### src/rtl/dual_helix_pkg.sv
`default_nettype none
// ============================================================================
// Module      : dual_helix_pkg
// Description : Shared AXI4-Lite / APB3 channel structs and bridge FSM types
//               used by the Peripheral Link APB bridges.
// Revision    : 1.0 - initial release
// ============================================================================
package dual_helix_pkg;

    // AXI4-Lite master-to-slave signals (AW, W, B ready, AR, R ready)
    typedef struct packed {
        logic        aw_valid;
        logic [31:0] aw_addr;
        logic [2:0]  aw_prot;
        logic        w_valid;
        logic [31:0] w_data;
        logic [3:0]  w_strb;
        logic        b_ready;
        logic        ar_valid;
        logic [31:0] ar_addr;
        logic [2:0]  ar_prot;
        logic        r_ready;
    } dhs_axil_req_t;

    // AXI4-Lite slave-to-master signals (AW/W/AR ready, B and R channels)
    typedef struct packed {
        logic        aw_ready;
        logic        w_ready;
        logic        b_valid;
        logic [1:0]  b_resp;
        logic        ar_ready;
        logic        r_valid;
        logic [31:0] r_data;
        logic [1:0]  r_resp;
    } dhs_axil_resp_t;

    // APB3 master outputs
    typedef struct packed {
        logic [31:0] paddr;
        logic [2:0]  pprot;
        logic        psel;
        logic        penable;
        logic        pwrite;
        logic [31:0] pwdata;
        logic [3:0]  pstrb;
    } dhs_apb_req_t;

    // APB3 target responses
    typedef struct packed {
        logic        pready;
        logic [31:0] prdata;
        logic        pslverr;
    } dhs_apb_resp_t;

    typedef enum logic [1:0] {
        BR_IDLE   = 2'd0,
        BR_SETUP  = 2'd1,
        BR_ACCESS = 2'd2,
        BR_RESP   = 2'd3
    } dhs_apb_br_state_e;

    // Direction of the most recent grant, used for read/write alternation
    typedef enum logic {
        BR_DIR_READ  = 1'b0,
        BR_DIR_WRITE = 1'b1
    } dhs_apb_br_dir_e;

    localparam logic [1:0]  DHS_AXI_RESP_OKAY     = 2'b00;
    localparam logic [1:0]  DHS_AXI_RESP_SLVERR   = 2'b10;
    localparam logic [31:0] DHS_APB_TIMEOUT_RDATA = 32'hDEAD_BEEF;

endpackage
`default_nettype wire

### src/rtl/dhs_axil_to_apb_bridge.sv
`default_nettype none
// ============================================================================
// Module      : dhs_axil_to_apb_bridge
// Description : Single-outstanding AXI4-Lite slave to APB3 master bridge.
//               Serialises reads and writes into APB SETUP/ACCESS phases and
//               returns PSLVERR as AXI SLVERR. Contested read/write requests
//               are granted alternately.
//               Optional macro DHS_APB_TIMEOUT_EN adds an ACCESS-phase
//               watchdog that aborts a transfer after TIMEOUT_CYCLES cycles.
// Revision    : 1.0 - initial release
// ============================================================================
module dhs_axil_to_apb_bridge
    import dual_helix_pkg::*;
#(
    parameter int unsigned TIMEOUT_CYCLES = 256
) (
    input  logic           clk_i,
    input  logic           rst_ni,
    input  dhs_axil_req_t  axil_req_i,
    output dhs_axil_resp_t axil_resp_o,
    output dhs_apb_req_t   apb_req_o,
    input  dhs_apb_resp_t  apb_resp_i
);

    if (TIMEOUT_CYCLES < 2) begin : g_timeout_range_check
        $error("TIMEOUT_CYCLES must be at least 2");
    end

    dhs_apb_br_state_e state_q,    state_d;
    dhs_apb_br_dir_e   rr_last_q,  rr_last_d;
    logic              is_write_q, is_write_d;
    logic [31:0]       addr_q,     addr_d;
    logic [2:0]        prot_q,     prot_d;
    logic [31:0]       wdata_q,    wdata_d;
    logic [3:0]        strb_q,     strb_d;
    logic [31:0]       rdata_q,    rdata_d;
    logic [1:0]        resp_q,     resp_d;

    logic wr_cand;
    logic rd_cand;
    logic grant_wr;
    logic grant_rd;

`ifdef DHS_APB_TIMEOUT_EN
    localparam logic [15:0] TMO_LAST = 16'(TIMEOUT_CYCLES - 1);
    logic [15:0] tmo_cnt_q, tmo_cnt_d;
`endif

    // A write needs address and data together; a lone AW or W never blocks reads
    assign wr_cand = axil_req_i.aw_valid && axil_req_i.w_valid;
    assign rd_cand = axil_req_i.ar_valid;

    // Next-state, arbitration and capture logic
    always_comb begin
        state_d    = state_q;
        rr_last_d  = rr_last_q;
        is_write_d = is_write_q;
        addr_d     = addr_q;
        prot_d     = prot_q;
        wdata_d    = wdata_q;
        strb_d     = strb_q;
        rdata_d    = rdata_q;
        resp_d     = resp_q;
        grant_wr   = 1'b0;
        grant_rd   = 1'b0;
`ifdef DHS_APB_TIMEOUT_EN
        tmo_cnt_d  = '0;
`endif
        case (state_q)
            BR_IDLE: begin
                if (wr_cand && rd_cand) begin
                    grant_rd = (rr_last_q == BR_DIR_WRITE);
                    grant_wr = (rr_last_q == BR_DIR_READ);
                end else begin
                    grant_wr = wr_cand;
                    grant_rd = rd_cand;
                end
                if (grant_wr) begin
                    is_write_d = 1'b1;
                    addr_d     = axil_req_i.aw_addr;
                    prot_d     = axil_req_i.aw_prot;
                    wdata_d    = axil_req_i.w_data;
                    strb_d     = axil_req_i.w_strb;
                    rr_last_d  = BR_DIR_WRITE;
                    state_d    = BR_SETUP;
                end else if (grant_rd) begin
                    is_write_d = 1'b0;
                    addr_d     = axil_req_i.ar_addr;
                    prot_d     = axil_req_i.ar_prot;
                    wdata_d    = '0;
                    strb_d     = '0;
                    rr_last_d  = BR_DIR_READ;
                    state_d    = BR_SETUP;
                end
            end
            BR_SETUP: begin
                state_d = BR_ACCESS;
            end
            BR_ACCESS: begin
`ifdef DHS_APB_TIMEOUT_EN
                tmo_cnt_d = tmo_cnt_q + 16'd1;
`endif
                if (apb_resp_i.pready) begin
                    rdata_d = apb_resp_i.prdata;
                    resp_d  = apb_resp_i.pslverr ? DHS_AXI_RESP_SLVERR : DHS_AXI_RESP_OKAY;
                    state_d = BR_RESP;
                end
`ifdef DHS_APB_TIMEOUT_EN
                else if (tmo_cnt_q == TMO_LAST) begin
                    // Abandon the target; any pready arriving later is never sampled
                    rdata_d = DHS_APB_TIMEOUT_RDATA;
                    resp_d  = DHS_AXI_RESP_SLVERR;
                    state_d = BR_RESP;
                end
`endif
            end
            BR_RESP: begin
                if (is_write_q ? axil_req_i.b_ready : axil_req_i.r_ready) begin
                    state_d = BR_IDLE;
                end
            end
            default: begin
                state_d = BR_IDLE;
            end
        endcase
    end

    // State and capture registers; reset aborts any transfer in flight
    always_ff @(posedge clk_i or negedge rst_ni) begin
        if (!rst_ni) begin
            state_q    <= BR_IDLE;
            rr_last_q  <= BR_DIR_WRITE;
            is_write_q <= 1'b0;
            addr_q     <= '0;
            prot_q     <= '0;
            wdata_q    <= '0;
            strb_q     <= '0;
            rdata_q    <= '0;
            resp_q     <= '0;
        end else begin
            state_q    <= state_d;
            rr_last_q  <= rr_last_d;
            is_write_q <= is_write_d;
            addr_q     <= addr_d;
            prot_q     <= prot_d;
            wdata_q    <= wdata_d;
            strb_q     <= strb_d;
            rdata_q    <= rdata_d;
            resp_q     <= resp_d;
        end
    end

`ifdef DHS_APB_TIMEOUT_EN
    // ACCESS-phase cycle counter, held at zero outside ACCESS
    always_ff @(posedge clk_i or negedge rst_ni) begin
        if (!rst_ni) begin
            tmo_cnt_q <= '0;
        end else begin
            tmo_cnt_q <= tmo_cnt_d;
        end
    end
`endif

    // Output decode: APB fields come straight from the capture registers
    always_comb begin
        axil_resp_o          = '0;
        axil_resp_o.aw_ready = grant_wr;
        axil_resp_o.w_ready  = grant_wr;
        axil_resp_o.ar_ready = grant_rd;
        axil_resp_o.b_valid  = (state_q == BR_RESP) && is_write_q;
        axil_resp_o.b_resp   = resp_q;
        axil_resp_o.r_valid  = (state_q == BR_RESP) && !is_write_q;
        axil_resp_o.r_data   = rdata_q;
        axil_resp_o.r_resp   = resp_q;

        apb_req_o            = '0;
        apb_req_o.paddr      = addr_q;
        apb_req_o.pprot      = prot_q;
        apb_req_o.psel       = (state_q == BR_SETUP) || (state_q == BR_ACCESS);
        apb_req_o.penable    = (state_q == BR_ACCESS);
        apb_req_o.pwrite     = is_write_q;
        apb_req_o.pwdata     = wdata_q;
        apb_req_o.pstrb      = strb_q;
    end

endmodule
`default_nettype wire

### config.mk
export PLATFORM = ihp-sg13g2
export DESIGN_NAME = dhs_axil_to_apb_bridge
export DESIGN_NICKNAME = d
export VERILOG_FILES = /design/src/rtl/dual_helix_pkg.sv /design/src/rtl/dhs_axil_to_apb_bridge.sv
export SDC_FILE = /design/constraint.sdc
export NUM_CORES = 1
export LEC_CHECK = 0
export BUFFER_PORTS_ARGS = -buffer_cell sg13g2_buf_2
export CELL_PAD_IN_SITES_DETAIL_PLACEMENT = 1
export CELL_PAD_IN_SITES_GLOBAL_PLACEMENT = 1
export CORE_ASPECT_RATIO = 0.75
export CORE_MARGIN = 24
export CORE_UTILIZATION = 40
export CTS_BUF_LIST = sg13g2_buf_4
export DETAILED_ROUTE_END_ITERATION = 6
export HOLD_SLACK_MARGIN = 0.08
export PLACE_DENSITY_LB_ADDON = 0.1
export SLEW_MARGIN = 20
export SYNTH_ARGS = -nofsm -noshare
export SYNTH_HDL_FRONTEND = slang
export SYNTH_SLANG_ARGS = --single-unit
### constraint.sdc
create_clock -name clk_i -period 1.85 [get_ports clk_i]
set_input_delay 0.2775 -clock clk_i [delete_from_list [all_inputs] [get_ports clk_i]]
set_output_delay 0.2775 -clock clk_i [all_outputs]
set_load 0.03 [all_outputs]
# Yosys cells after proc, flatten, opt, wreduce, memory -nomap -nowiden
# Cells that the tools add are included.
[totals] regBits=109 inputBits=147
[classes] n_eq_ne=6 muxes=23 n_bitwise=1 reduce_logical=11
[op_table] cell="$mux W32" count=4
[op_table] cell="$mux W2" count=5
[op_table] cell="$mux W1" count=9
[op_table] cell="$mux W4" count=2
[op_table] cell="$pmux W2 S4" count=1
[op_table] cell="$mux W3" count=2
[op_table] cell="$eq A2 B2 Y1 const B" count=2
[op_table] cell="$logic_and A1 B1 Y1" count=4
[op_table] cell="$reduce_and A2 Y1" count=2
[op_table] cell="$ne A3 B3 Y1 const B" count=1
[op_table] cell="$reduce_and A3 Y1" count=1
[op_table] cell="$eq A2 B1 Y1 const B" count=1
[op_table] cell="$logic_not A2 Y1" count=1
[op_table] cell="$ne A2 B1 Y1 const B" count=1
[op_table] cell="$ne A2 B2 Y1 const B" count=1
[op_table] cell="$reduce_bool A2 Y1" count=1
[op_table] cell="$logic_not A1 Y1" count=1
[op_table] cell="$logic_or A1 B1 Y1" count=1
[op_table] cell="$not A1 Y1" count=1

# Logic depth before layout (Yosys ltp)
# Gate-level depths: netlist (run 1).
[depth] ltp_word=7 mapped_depth=7 depth_no_buf=3

# Worst setup path after synthesis (run 1)
# No wires, ideal clock.
[synth_timing] path_type="input -> output" from="input port axil_req_i[74] (netlist name)" to="output port axil_resp_o[39] (netlist name)" arrival_ns=0.919 t_required_ns=1.572 slack_ns=0.653 cell_stages=7 n_path_buf=4 path_cell_list="and2_1 > buf_2 > nand3_1 > buf_4 > buf_4 > inv_1 > buf_1"
[synth_between] elab_chain_len=5
[synth_lines] element="start: declaration" line_no="dhs_axil_to_apb_bridge.sv:19" text="input dhs_axil_req_t axil_req_i,"
[synth_lines] element="$logic_and A1 B1 Y1 (*)" line_no="dhs_axil_to_apb_bridge.sv:50" text="assign wr_cand = axil_req_i.aw_valid && axil_req_i.w_valid;"
[synth_lines] element="$logic_and A1 B1 Y1" line_no="dhs_axil_to_apb_bridge.sv:71" text="if (wr_cand && rd_cand) begin"
[synth_lines] element="$mux W1 (*)" line_no="dhs_axil_to_apb_bridge.sv:71"
[synth_lines] element="$mux W1 (*) (2 in series)" line_no="dhs_axil_to_apb_bridge.sv:69" text="case (state_q)"
[synth_lines] element="end: declaration" line_no="dhs_axil_to_apb_bridge.sv:20" text="output dhs_axil_resp_t axil_resp_o,"
# Mark *: on every way between the ends. The rest lies on a longest branch, timed or not. The select of a mux whose other input is x is not followed.

==> results of run 1 <==
-- cell usage in the layout (no fill, tap or decap) --
cell type,instances
buf_2,269
or2_1,2
inv_1,42
mux2_1,35
nand3_1,37
tielo,2
dfrbpq_1,108
buf_4,18
a21oi_1,2
nor2_1,2
o21ai_1,110
and3_1,1
nand2_2,1
nand4_1,70
and2_1,3
xor2_1,1
buf_1,73
nand2_1,2
nor2b_2,1
nand2b_1,2
-- sequential cells by signal, indices dropped and copies added, names as in the netlist --
register	count
rr_last_q	1
resp_q	1
addr_q	32
strb_q	4
is_write_q	1
rdata_q	32
state_q	2
prot_q	3
wdata_q	32
-- layer usage --
layer   part of all wire, %  vias up  global-route usage, %  routed length, um
Metal1                    -     2382                      -                  -
Metal2                   54     2343                  22.87              14920
Metal3                   45       91                  15.22              12450
Metal4                  1.3        7                      0                373
Metal5                 0.20        -                      0                 55
-- worst min path at each step --
| stage | startpoint | to | slack, ns | cells past startpoint |
|---|---|---|---|---|
| 6_report | axil_req_i[45] | wdata_q[3] | 0.15 | 3 |
| 4_1_cts | axil_req_i[70] | wdata_q[28] | 0.13 | 3 |
| 3_3_place_gp | strb_q[3] | strb_q[3] | 0.28 | 2 |
| 2_1_floorplan | rr_last_q | rr_last_q | 0.29 | 2 |
| 3_5_place_dp | strb_q[1] | strb_q[1] | 0.29 | 2 |
| 5_1_grt | axil_req_i[66] | wdata_q[24] | 0.11 | 3 |
-- worst max-delay path, stage by stage, from the launching register on --
cell,delay (ns)
dfrbpq_1,0.24
nor2_1,0.19
buf_1,0.18
and3_1,0.16
buf_2,0.13
-- cells by family (layout without fill, tap and decap cells) --
logic type | Yosys count | after routing
buffers and inverters | 93 | 402
AO/OA/AOI/OAI | 112 | 112
AND/OR/NAND/NOR | 121 | 121
XOR/XNOR | 1 | 1
multiplexers | 35 | 35
flip-flops | 108 | 108
other | 1 | 2
-- power breakdown --
group          total [W]  switching [W]  internal, W
Clock           0.000827       0.000484     0.000343
Combinational    0.00361        0.00231      0.00129
Sequential       0.00513       0.000425      0.00471
-- layout make-up --
cell class              count  area share [%]
inverters                  38           1.774
multi-input cells         269           24.81
repair buffers            343           25.60
clock buffers              17           2.117
clock inverters             4          0.1868
tie cells                   2          0.1245
flip-flops and latches    108           45.39
-- through the flow --
step	instance area [um^2]	setup slack, ns	power [W]	util [%]	hold slack, ns
floorplan	8905	0.6534	0.007250	-	0.2852
global placement	11390	0.5151	0.008698	53.13	0.2794
detailed placement	11390	0.4367	0.008811	53.13	0.2866
CTS	11660	0.3525	0.009639	54.38	0.1320
global route	11660	0.2357	0.01004	54.38	0.1147
finish	11660	0.3790	0.009566	54.38	0.1515
==> results.ini, run 1 <==
[outcome]
status=finished, violations left
violations=fanout limit

[clock_network]
cts.sinks=108
insertion_delay_ns=0.29
cts_tree=done
cts_buffer_depth=2
clk_pin_slew_ns=0.05
h-tree-depth=4
cts_setup_buffers=0
root_buffer=buf_4
cts_resized=0
hold_buffers=0
cts_made_buffers=17

[critical_path]
r2r-start=state_q[0]
rr_endpoint=addr_q[24]
crit_arrival_ns=1.19
rr_worst_depth=7
cp-end-kind=primary output
critPathLaunchType=flip-flop
critPathRequiredTime_ns=1.57
ff2ff_setup_slack_ns=0.40
critPathLaunch=state_q[0]
crit_fanout=7
crit_path_end=axil_resp_o[35]
timing_worst_setup_path_type=flip-flop to primary output

[timing]
worst_pin_slew_ns=0.3308
slew_violations=0
rsz0062_at_grt=no
fanout_violations=1
fmax_ghz=0.6798
skew_ns=0.007161
slew_headroom_pct=86.81
setup_tns_ns=0
min_period_over_period_pct=79.52
hold_viol_final=0
fin_crit_ns=1.471
setup-violations-final=0

[floorplanning]
die_w_um=220.2
rows=33
nWellTaps=0
die_area_um2=39020
core_um2=21440
start_util_pct=41.51
io_pins=262
die_y_um=177.2

[logic_synthesis]
synth-simple-area-share_pct=13.78
synthCells=471
netlist_top_cells_count=o21ai_1, dfrbpq_1, nand4_1, inv_1, nand3_1
synth.avg_cell_area_um2=18.89
post-synth-top-area-fraction_pct=59.46
synth_top_area_cell=dfrbpq_1
seq_area_frac_synth_pct=59.46
ys_top_cells_by_area=dfrbpq_1, o21ai_1, nand4_1, mux2_1, nand3_1
ys_seq_elements=108
synth_most_common_cell=o21ai_1
syn_area_um2=8898
ys_types=21
synthFlopType=dfrbpq_1
synth-compound-area-share_pct=11.42
synth_comb_area_leader=simple AND/OR/NAND/NOR gates
synth-xor-area-share_pct=0.1631
synthMuxAreaShare_pct=7.137
yosysWarnings=1

[finish]
fillers=1447
syn_to_final_growth_pct=31.02
drive_above_1_share_pct=37.00
n_antenna_cell=0
regArea_um2=5291
final_nets=926
finalNonFillerCells=781
multi_input_area_um2=2892

[drt]
wl_um=27800
ant_nets=0
firstDrtPassIters=4
vias=4823
via_per_inst=6.175
drc=0
avgRoutedWirePerCell_um=35.59
dr.first_iter.drc_count=225

[grt]
grtUsageTotal_pct=9.315
grt_pass1_wl_um=40230
grt_overflow_total=0
grt_antenna_before_repair=0
grt_max_degree=17
grt_pass1_vias=5219

[pwr]
p_per_area_nw_per_um2=820.6
leakage_nw=605.6
vdd_drop_max_v=0.004979

[place]
hpwlAfterDp_um=23650
routabilityCongestion=0.6087
port_buffers=259
dp.cells=760

[run]
maxCapViolCount=0

[worst_hold_path]
hp-class=primary input to flip-flop

Power figures use the tool's default switching activity.
==> run 2, diff against run 1 <==
- CORE_UTILIZATION: 40 -> 37
- clock period: 1.85 -> 1.51 ns (I/O delays scaled with it)
==> run 2 against run 1 <==
The flow still finishes with violations (fanout limit). Setup slack lost 0.22 ns. Core utilization shrank 1.8 points. Total power grew 23%. Critical path depth grew 1. Flip-flop and latch count is the same. Combinational power grew 24%. Routed wire length grew 1.5%. Via count shrank 0.31%. Worst hold slack lost 0.044 ns.
==> results.ini, run 2 (synthesis results as in run 1) <==
[finish]
reg.largest.list=addr_q: 32 flops, rdata_q: 32 flops, wdata_q: 32 flops  ; unchanged
n_antenna_cell=0  ; unchanged
final_common_cell=buf_2  ; unchanged
layout.cells.most_common_list=buf_2, o21ai_1, dfrbpq_1, buf_1, nand4_1  ; unchanged
final_cell_area_um2=12110  ; was 11,660 um^2
syn_to_final_growth_pct=36.07  ; was 31.02%
drive_above_1_share_pct=36.37  ; was 37.00%
fin_util_pct=52.62  ; was 54.38%
final_nets=956  ; was 926

[timing]
fmax_ghz=0.7424
slew_violations=0  ; unchanged
slew_headroom_pct=86.26  ; was 86.81%
fanout_violations=1  ; unchanged
worst_pin_slew_ns=0.3446  ; was 0.3308 ns
skew_ns=0.006064  ; was 0.007161 ns
setup-violations-final=0  ; unchanged
min_period_over_period_pct=89.21
whs_ns=0.1077  ; was 0.1515 ns
rsz0062_at_grt=no  ; unchanged
hold_viol_final=0  ; unchanged
setup_tns_ns=0  ; unchanged
fin_crit_ns=1.347

[drt]
ant_nets=0  ; unchanged
drc=0  ; unchanged
avgRoutedWirePerCell_um=34.78  ; was 35.59 um
wl_metal4_um=331  ; was 373 um
dr.first_iter.drc_count=314  ; was 225
dr_wl_metal3_um=12110  ; was 12,450 um
firstDrtPassIters=4  ; unchanged
via_per_inst=5.928  ; was 6.175
wl_um=28200  ; was 27,800 um
wl_metal2_um=15770  ; was 14,920 um
vias=4808  ; was 4,823

[floorplanning]
nWellTaps=0  ; unchanged
rows=34  ; was 33
start_util_pct=38.67  ; was 41.51%
die_w_um=227.1  ; was 220.2 um
die_area_um2=41390  ; was 39,020 um^2
core_um2=23010  ; was 21,440 um^2
die_y_um=182.3  ; was 177.2 um
io_pins=262  ; unchanged

[critical_path]
crit_arrival_ns=1.12  ; was 1.19 ns
critPathMaxStageDelay_ns=0.22  ; was 0.24 ns
cp_slowest_cell=dfrbpq_1  ; unchanged
r2r-start=state_q[1]  ; was state_q[0]
crit_fanout=8  ; was 7
timing_worst_setup_path_type=flip-flop to primary output  ; unchanged
cp-end-kind=primary output  ; unchanged
critPathRequiredTime_ns=1.28  ; was 1.57 ns
critPathLaunch=rr_last_q  ; was state_q[0]
cp_cell_sequence=nand2b_2 > nand3_1 > buf_4 > inv_1 > buf_2  ; was nor2_1 > buf_1 > and3_1 > buf_2
critPathLaunchType=flip-flop  ; unchanged

[clock_network]
cts_tree=done  ; unchanged
clk_pin_slew_ns=0.05  ; about the same
h-tree-depth=4  ; unchanged
cts_made_buffers=17  ; unchanged
insertion_delay_ns=0.30  ; was 0.29 ns
cts_buffer_depth=2  ; unchanged
cts.sinks=108  ; unchanged
root_buffer=buf_4  ; unchanged

[pwr]
p_per_area_nw_per_um2=974.5  ; was 820.6 nW/um^2
power_w=0.01180  ; was 0.009566 W
vdd_drop_max_v=0.006721  ; was 0.004979 V
leakage_nw=682.8  ; was 605.6 nW

[grt]
grt_overflow_total=0  ; unchanged
grt_antenna_before_repair=0  ; unchanged
grt_pass1_wl_um=40510  ; was 40,230 um
grtUsageTotal_pct=8.810  ; was 9.315%
grt_max_degree=17  ; unchanged
grt_pass1_vias=5225  ; was 5,219

[outcome]
status=finished, violations left  ; unchanged
violations=fanout limit  ; unchanged

[place]
port_buffers=259  ; unchanged
routabilityCongestion=0.5858  ; was 0.6087
hpwlAfterDp_um=23890  ; was 23,650 um
dpl_cell_area_um2=11510  ; was 11,390 um^2

[worst_hold_path]
min_from=axil_req_i[50]  ; was axil_req_i[45]
hp-class=primary input to flip-flop  ; unchanged

[run]
maxCapViolCount=0  ; unchanged

==> run 2: cell count changes in the layout (fill, tap and decap cells not counted) <==
cell,before,now
buf_8,0,3
buf_2,269,270
nand2b_2,0,1
nor2_2,0,1
nor2_1,2,1
dlygate4sd3_1,0,19
nand2b_1,2,1
buf_1,73,80
==> run 2: per-layer routing <==
layer   global-route usage [%]  share of wire, %
Metal2                   22.48                56
Metal5                       0                 0
Metal3                   13.68                43
Metal4                       0               1.2
==> run 2: layout make-up <==
| cell class | count | area, um^2 |
|---|---|---|
| clock inverters | 4 | 21.77 |
| clock buffers | 17 | 246.8 |
| fillers | 1558 | 10900 |
| inverters | 38 | 206.8 |
| flip-flops and latches | 108 | 5291 |
| multi-input cells | 269 | 2901 |
| repair buffers | 373 | 3426 |
| tie cells | 2 | 14.52 |
==> run 2: final timing paths <==
check | endpoint | slack [ns] | depth (start not counted)
min reg2reg | wdata_q[12] | 0.30 | 2
max in group asynchronous | rdata_q[29] | 0.83 | 3
max | axil_resp_o[39] | 0.16 | 5
max reg2reg | addr_q[30] | 0.25 | 6
min in group asynchronous | wdata_q[25] | 0.30 | 2
min | wdata_q[8] | 0.11 | 3
==> run 2: metrics by stage <==
| stage | worst slack, ns | std cells |
|---|---|---|
| after CTS | 0.01397 | 791 |
| final | 0.1630 | 811 |
| after global routing | 0.02059 | 811 |
| after global placement | 0.2281 | 770 |
| after detailed placement | 0.1522 | 770 |
| after floorplan | 0.4103 | 472 |
==> run 2: where the power goes <==
part           switching, W  internal (W)  total [W]
logic               0.00283       0.00165    0.00448
registers          0.000527       0.00577    0.00629
clock network      0.000608      0.000421    0.00103
==> run 2: repair_timing <==
item / CTS / global route
hold endpoints to repair: 0 / 19
setup buffers: 0 / 1
hold buffers: 0 / 19
setup endpoints to repair: 0 / 3
gates resized for setup: 0 / 3
==> run 2: worst max-delay path: cells and delay by family (launching register included) <==
family	cells	cell delay (ns)
buffers and inverters	3	0.31
AND/OR/NAND/NOR	2	0.31
flip-flops	1	0.22
==> run 3, diff against run 2 <==
- CORE_MARGIN: 24 -> unset
- CTS_CLUSTER_DIAMETER: unset -> 30
- GPL_ROUTABILITY_DRIVEN: unset -> 0
==> run 3 against run 2 <==
The run still ends with fanout limit unresolved. First-iteration DRC count is 25% lower. Clock skew shrank 0.0011 ns. Cell area is 1.3% lower. Die area is 12% lower. Largest power group unchanged. Highest routed layer is now Metal5.
==> results.ini, run 3 (synthesis results as in run 1) <==
[timing]
hold_viol_final=0  ; unchanged
fanout_violations=1  ; unchanged
min_period_over_period_pct=88.42  ; was 89.21%
fmax_ghz=0.7490  ; was 0.7424 GHz
slew_headroom_pct=90.42  ; was 86.26%
worst_pin_slew_ns=0.2402  ; was 0.3446 ns
setup-violations-final=0  ; unchanged
rsz0062_at_grt=no  ; unchanged
setup_tns_ns=0  ; unchanged
slew_violations=0  ; unchanged
skew_ns=0.004914  ; was 0.006064 ns
fin_crit_ns=1.335  ; was 1.347 ns

[critical_path]
critPathLaunch=state_q[1]  ; was rr_last_q
r2r-start=state_q[1]  ; unchanged
cp_slowest_cell=dfrbpq_1  ; unchanged
critPathRequiredTime_ns=1.28  ; about the same
ff2ff_setup_slack_ns=0.29  ; was 0.25 ns
timing_worst_setup_path_type=flip-flop to primary output  ; unchanged
cp-end-kind=primary output  ; unchanged
crit_path_end=axil_resp_o[35]  ; was axil_resp_o[39]
path_common_cell=buf_2
critPathMaxStageDelay_ns=0.24  ; was 0.22 ns
worst-path-stages=4  ; was 5
crit_fanout=7  ; was 8
worst-path-buf-inv=2  ; was 3
crit_arrival_ns=1.11  ; was 1.12 ns
critical-path-top-delay-family=buffers and inverters  ; was simple AND/OR/NAND/NOR gates
rr_endpoint=addr_q[12]  ; was addr_q[30]
critPathLaunchType=flip-flop  ; unchanged
rr_worst_depth=6  ; unchanged
cp_cell_sequence=nor2_1 > buf_2 > and3_1 > buf_2  ; was nand2b_2 > nand3_1 > buf_4 > inv_1 > buf_2

[floorplanning]
io_pins=262  ; unchanged
die_area_um2=36240  ; was 41,390 um^2
start_util_pct=37.67  ; was 38.67%
core_um2=23620  ; was 23,010 um^2
die_y_um=169.3  ; was 182.3 um
nWellTaps=0  ; unchanged
die_w_um=214.1  ; was 227.1 um
rows=35  ; was 34

[place]
port_buffers=259  ; unchanged
hpwlAfterDp_um=22060  ; was 23,890 um

[drt]
drc=0  ; unchanged
dr.first_iter.drc_count=236  ; was 314
ant_nets=0  ; unchanged
wl_um=26490  ; was 28,200 um
vias=4668  ; was 4,808
avgRoutedWirePerCell_um=33.08  ; was 34.78 um
firstDrtPassIters=4  ; unchanged
via_per_inst=5.828  ; was 5.928

[grt]
grt_antenna_before_repair=0  ; unchanged
grtUsageTotal_pct=9.578  ; was 8.810%
grt_overflow_total=0  ; unchanged
grt_pass1_wl_um=39290  ; was 40,510 um
grt_max_degree=17  ; unchanged
grt_pass1_vias=5267  ; was 5,225

[pwr]
p_int_w=0.007813  ; was 0.007836 W
power_w=0.01171  ; was 0.01180 W
p_per_area_nw_per_um2=979.1  ; was 974.5 nW/um^2
pwr-share-comb_pct=37.3  ; was 37.9%
clockPowerShare_pct=8.9  ; was 8.7%
netSwitchingFraction_pct=33.25  ; was 33.58%
p_sw_w=0.003892  ; was 0.003962 W
vdd_drop_max_v=0.007394  ; was 0.006721 V
leakage_nw=729.8  ; was 682.8 nW
power_frac_seq_pct=53.7  ; was 53.3%

[finish]
syn_to_final_growth_pct=34.36  ; was 36.07%
drive_above_1_share_pct=36.33  ; was 36.37%
n_antenna_cell=0  ; unchanged
regArea_um2=5291  ; unchanged
multi_input_area_um2=2892  ; was 2901 um^2
reg.largest.list=addr_q: 32 flops, rdata_q: 32 flops, wdata_q: 32 flops  ; unchanged
final_nets=946  ; was 956
final_common_cell=buf_2  ; unchanged
layout.cells.most_common_list=buf_2, o21ai_1, dfrbpq_1, buf_1, nand4_1  ; unchanged
fillers=1624  ; was 1,558

[clock_network]
clk_pin_slew_ns=0.05  ; about the same
cts_buffer_depth=2  ; unchanged
insertion_delay_ns=0.29  ; was 0.30 ns
root_buffer=buf_4  ; unchanged
h-tree-depth=4  ; unchanged
cts_setup_buffers=0  ; unchanged
cts_made_buffers=17  ; unchanged
cts.sinks=108  ; unchanged
cts_tree=done  ; unchanged

[outcome]
status=finished, violations left  ; unchanged
violations=fanout limit  ; unchanged

[worst_hold_path]
hp-class=primary input to flip-flop  ; unchanged

[run]
maxCapViolCount=0  ; unchanged

run 3: cell type report:
type	count	share of cell area (%)
tie cells	2	0.1214
multi-input cells	269	24.19
clock buffers	17	2.064
inverters	38	1.730
flip-flops and latches	108	44.26
repair buffers	363	27.45
clock inverters	4	0.1821
run 3: worst min-delay path, cell delays in order:
cell and delay, ns:
buf_2 0.06, inv_1 0.03, o21ai_1 0.05
run 3: timing repair:
action / CTS / global route
gates resized for setup: 0 / 0
hold endpoints to repair: 0 / 12
hold buffers: 0 / 12
run 3: power by group through the flow:
stage / Combinational, W / Sequential (W) / Clock, W
finish: 0.00437 / 0.00629 / 0.00105
detailed placement: 0.00440 / 0.00635 / 0
global route: 0.00472 / 0.00641 / 0.00118
global placement: 0.00432 / 0.00633 / 0
floorplan: 0.00144 / 0.00744 / 0
CTS: 0.00442 / 0.00630 / 0.00108
run 3: worst min-delay path by stage:
stage | from | endpoint | slack (ns) | depth (start not counted)
after detailed placement | strb_q[3] | strb_q[3] | 0.29 | 2
after global placement | strb_q[3] | strb_q[3] | 0.28 | 2
after global routing | axil_req_i[47] | wdata_q[5] | 0.08 | 3
after CTS | axil_req_i[60] | wdata_q[18] | 0.08 | 3
final | axil_req_i[54] | wdata_q[12] | 0.11 | 3
after floorplan | rr_last_q | rr_last_q | 0.29 | 2
run 3: stage by stage:
stage | setup slack [ns] | instances | area [um^2] | hold slack (ns) | utilization [%]
floorplan | 0.4103 | 472 | 8905 | 0.2852 | -
global placement | 0.2820 | 767 | 11480 | 0.2831 | 48.61
detailed placement | 0.2576 | 768 | 11490 | 0.2860 | 48.64
CTS | 0.1221 | 789 | 11760 | 0.08336 | 49.78
global route | 0.03215 | 801 | 11960 | 0.08027 | 50.61
finish | 0.1749 | 801 | 11960 | 0.1093 | 50.61
run 3: routing by layer:
| layer | vias up | part of all wire, % | track usage (%) | routed length, um |
|---|---|---|---|---|
| Metal5 | - | 0.049 | 0 | 13 |
| Metal4 | 3 | 1.6 | 0 | 427 |
| Metal3 | 76 | 43 | 15.18 | 11420 |
| Metal2 | 2169 | 55 | 24.02 | 14640 |
| Metal1 | 2420 | - | - | - |
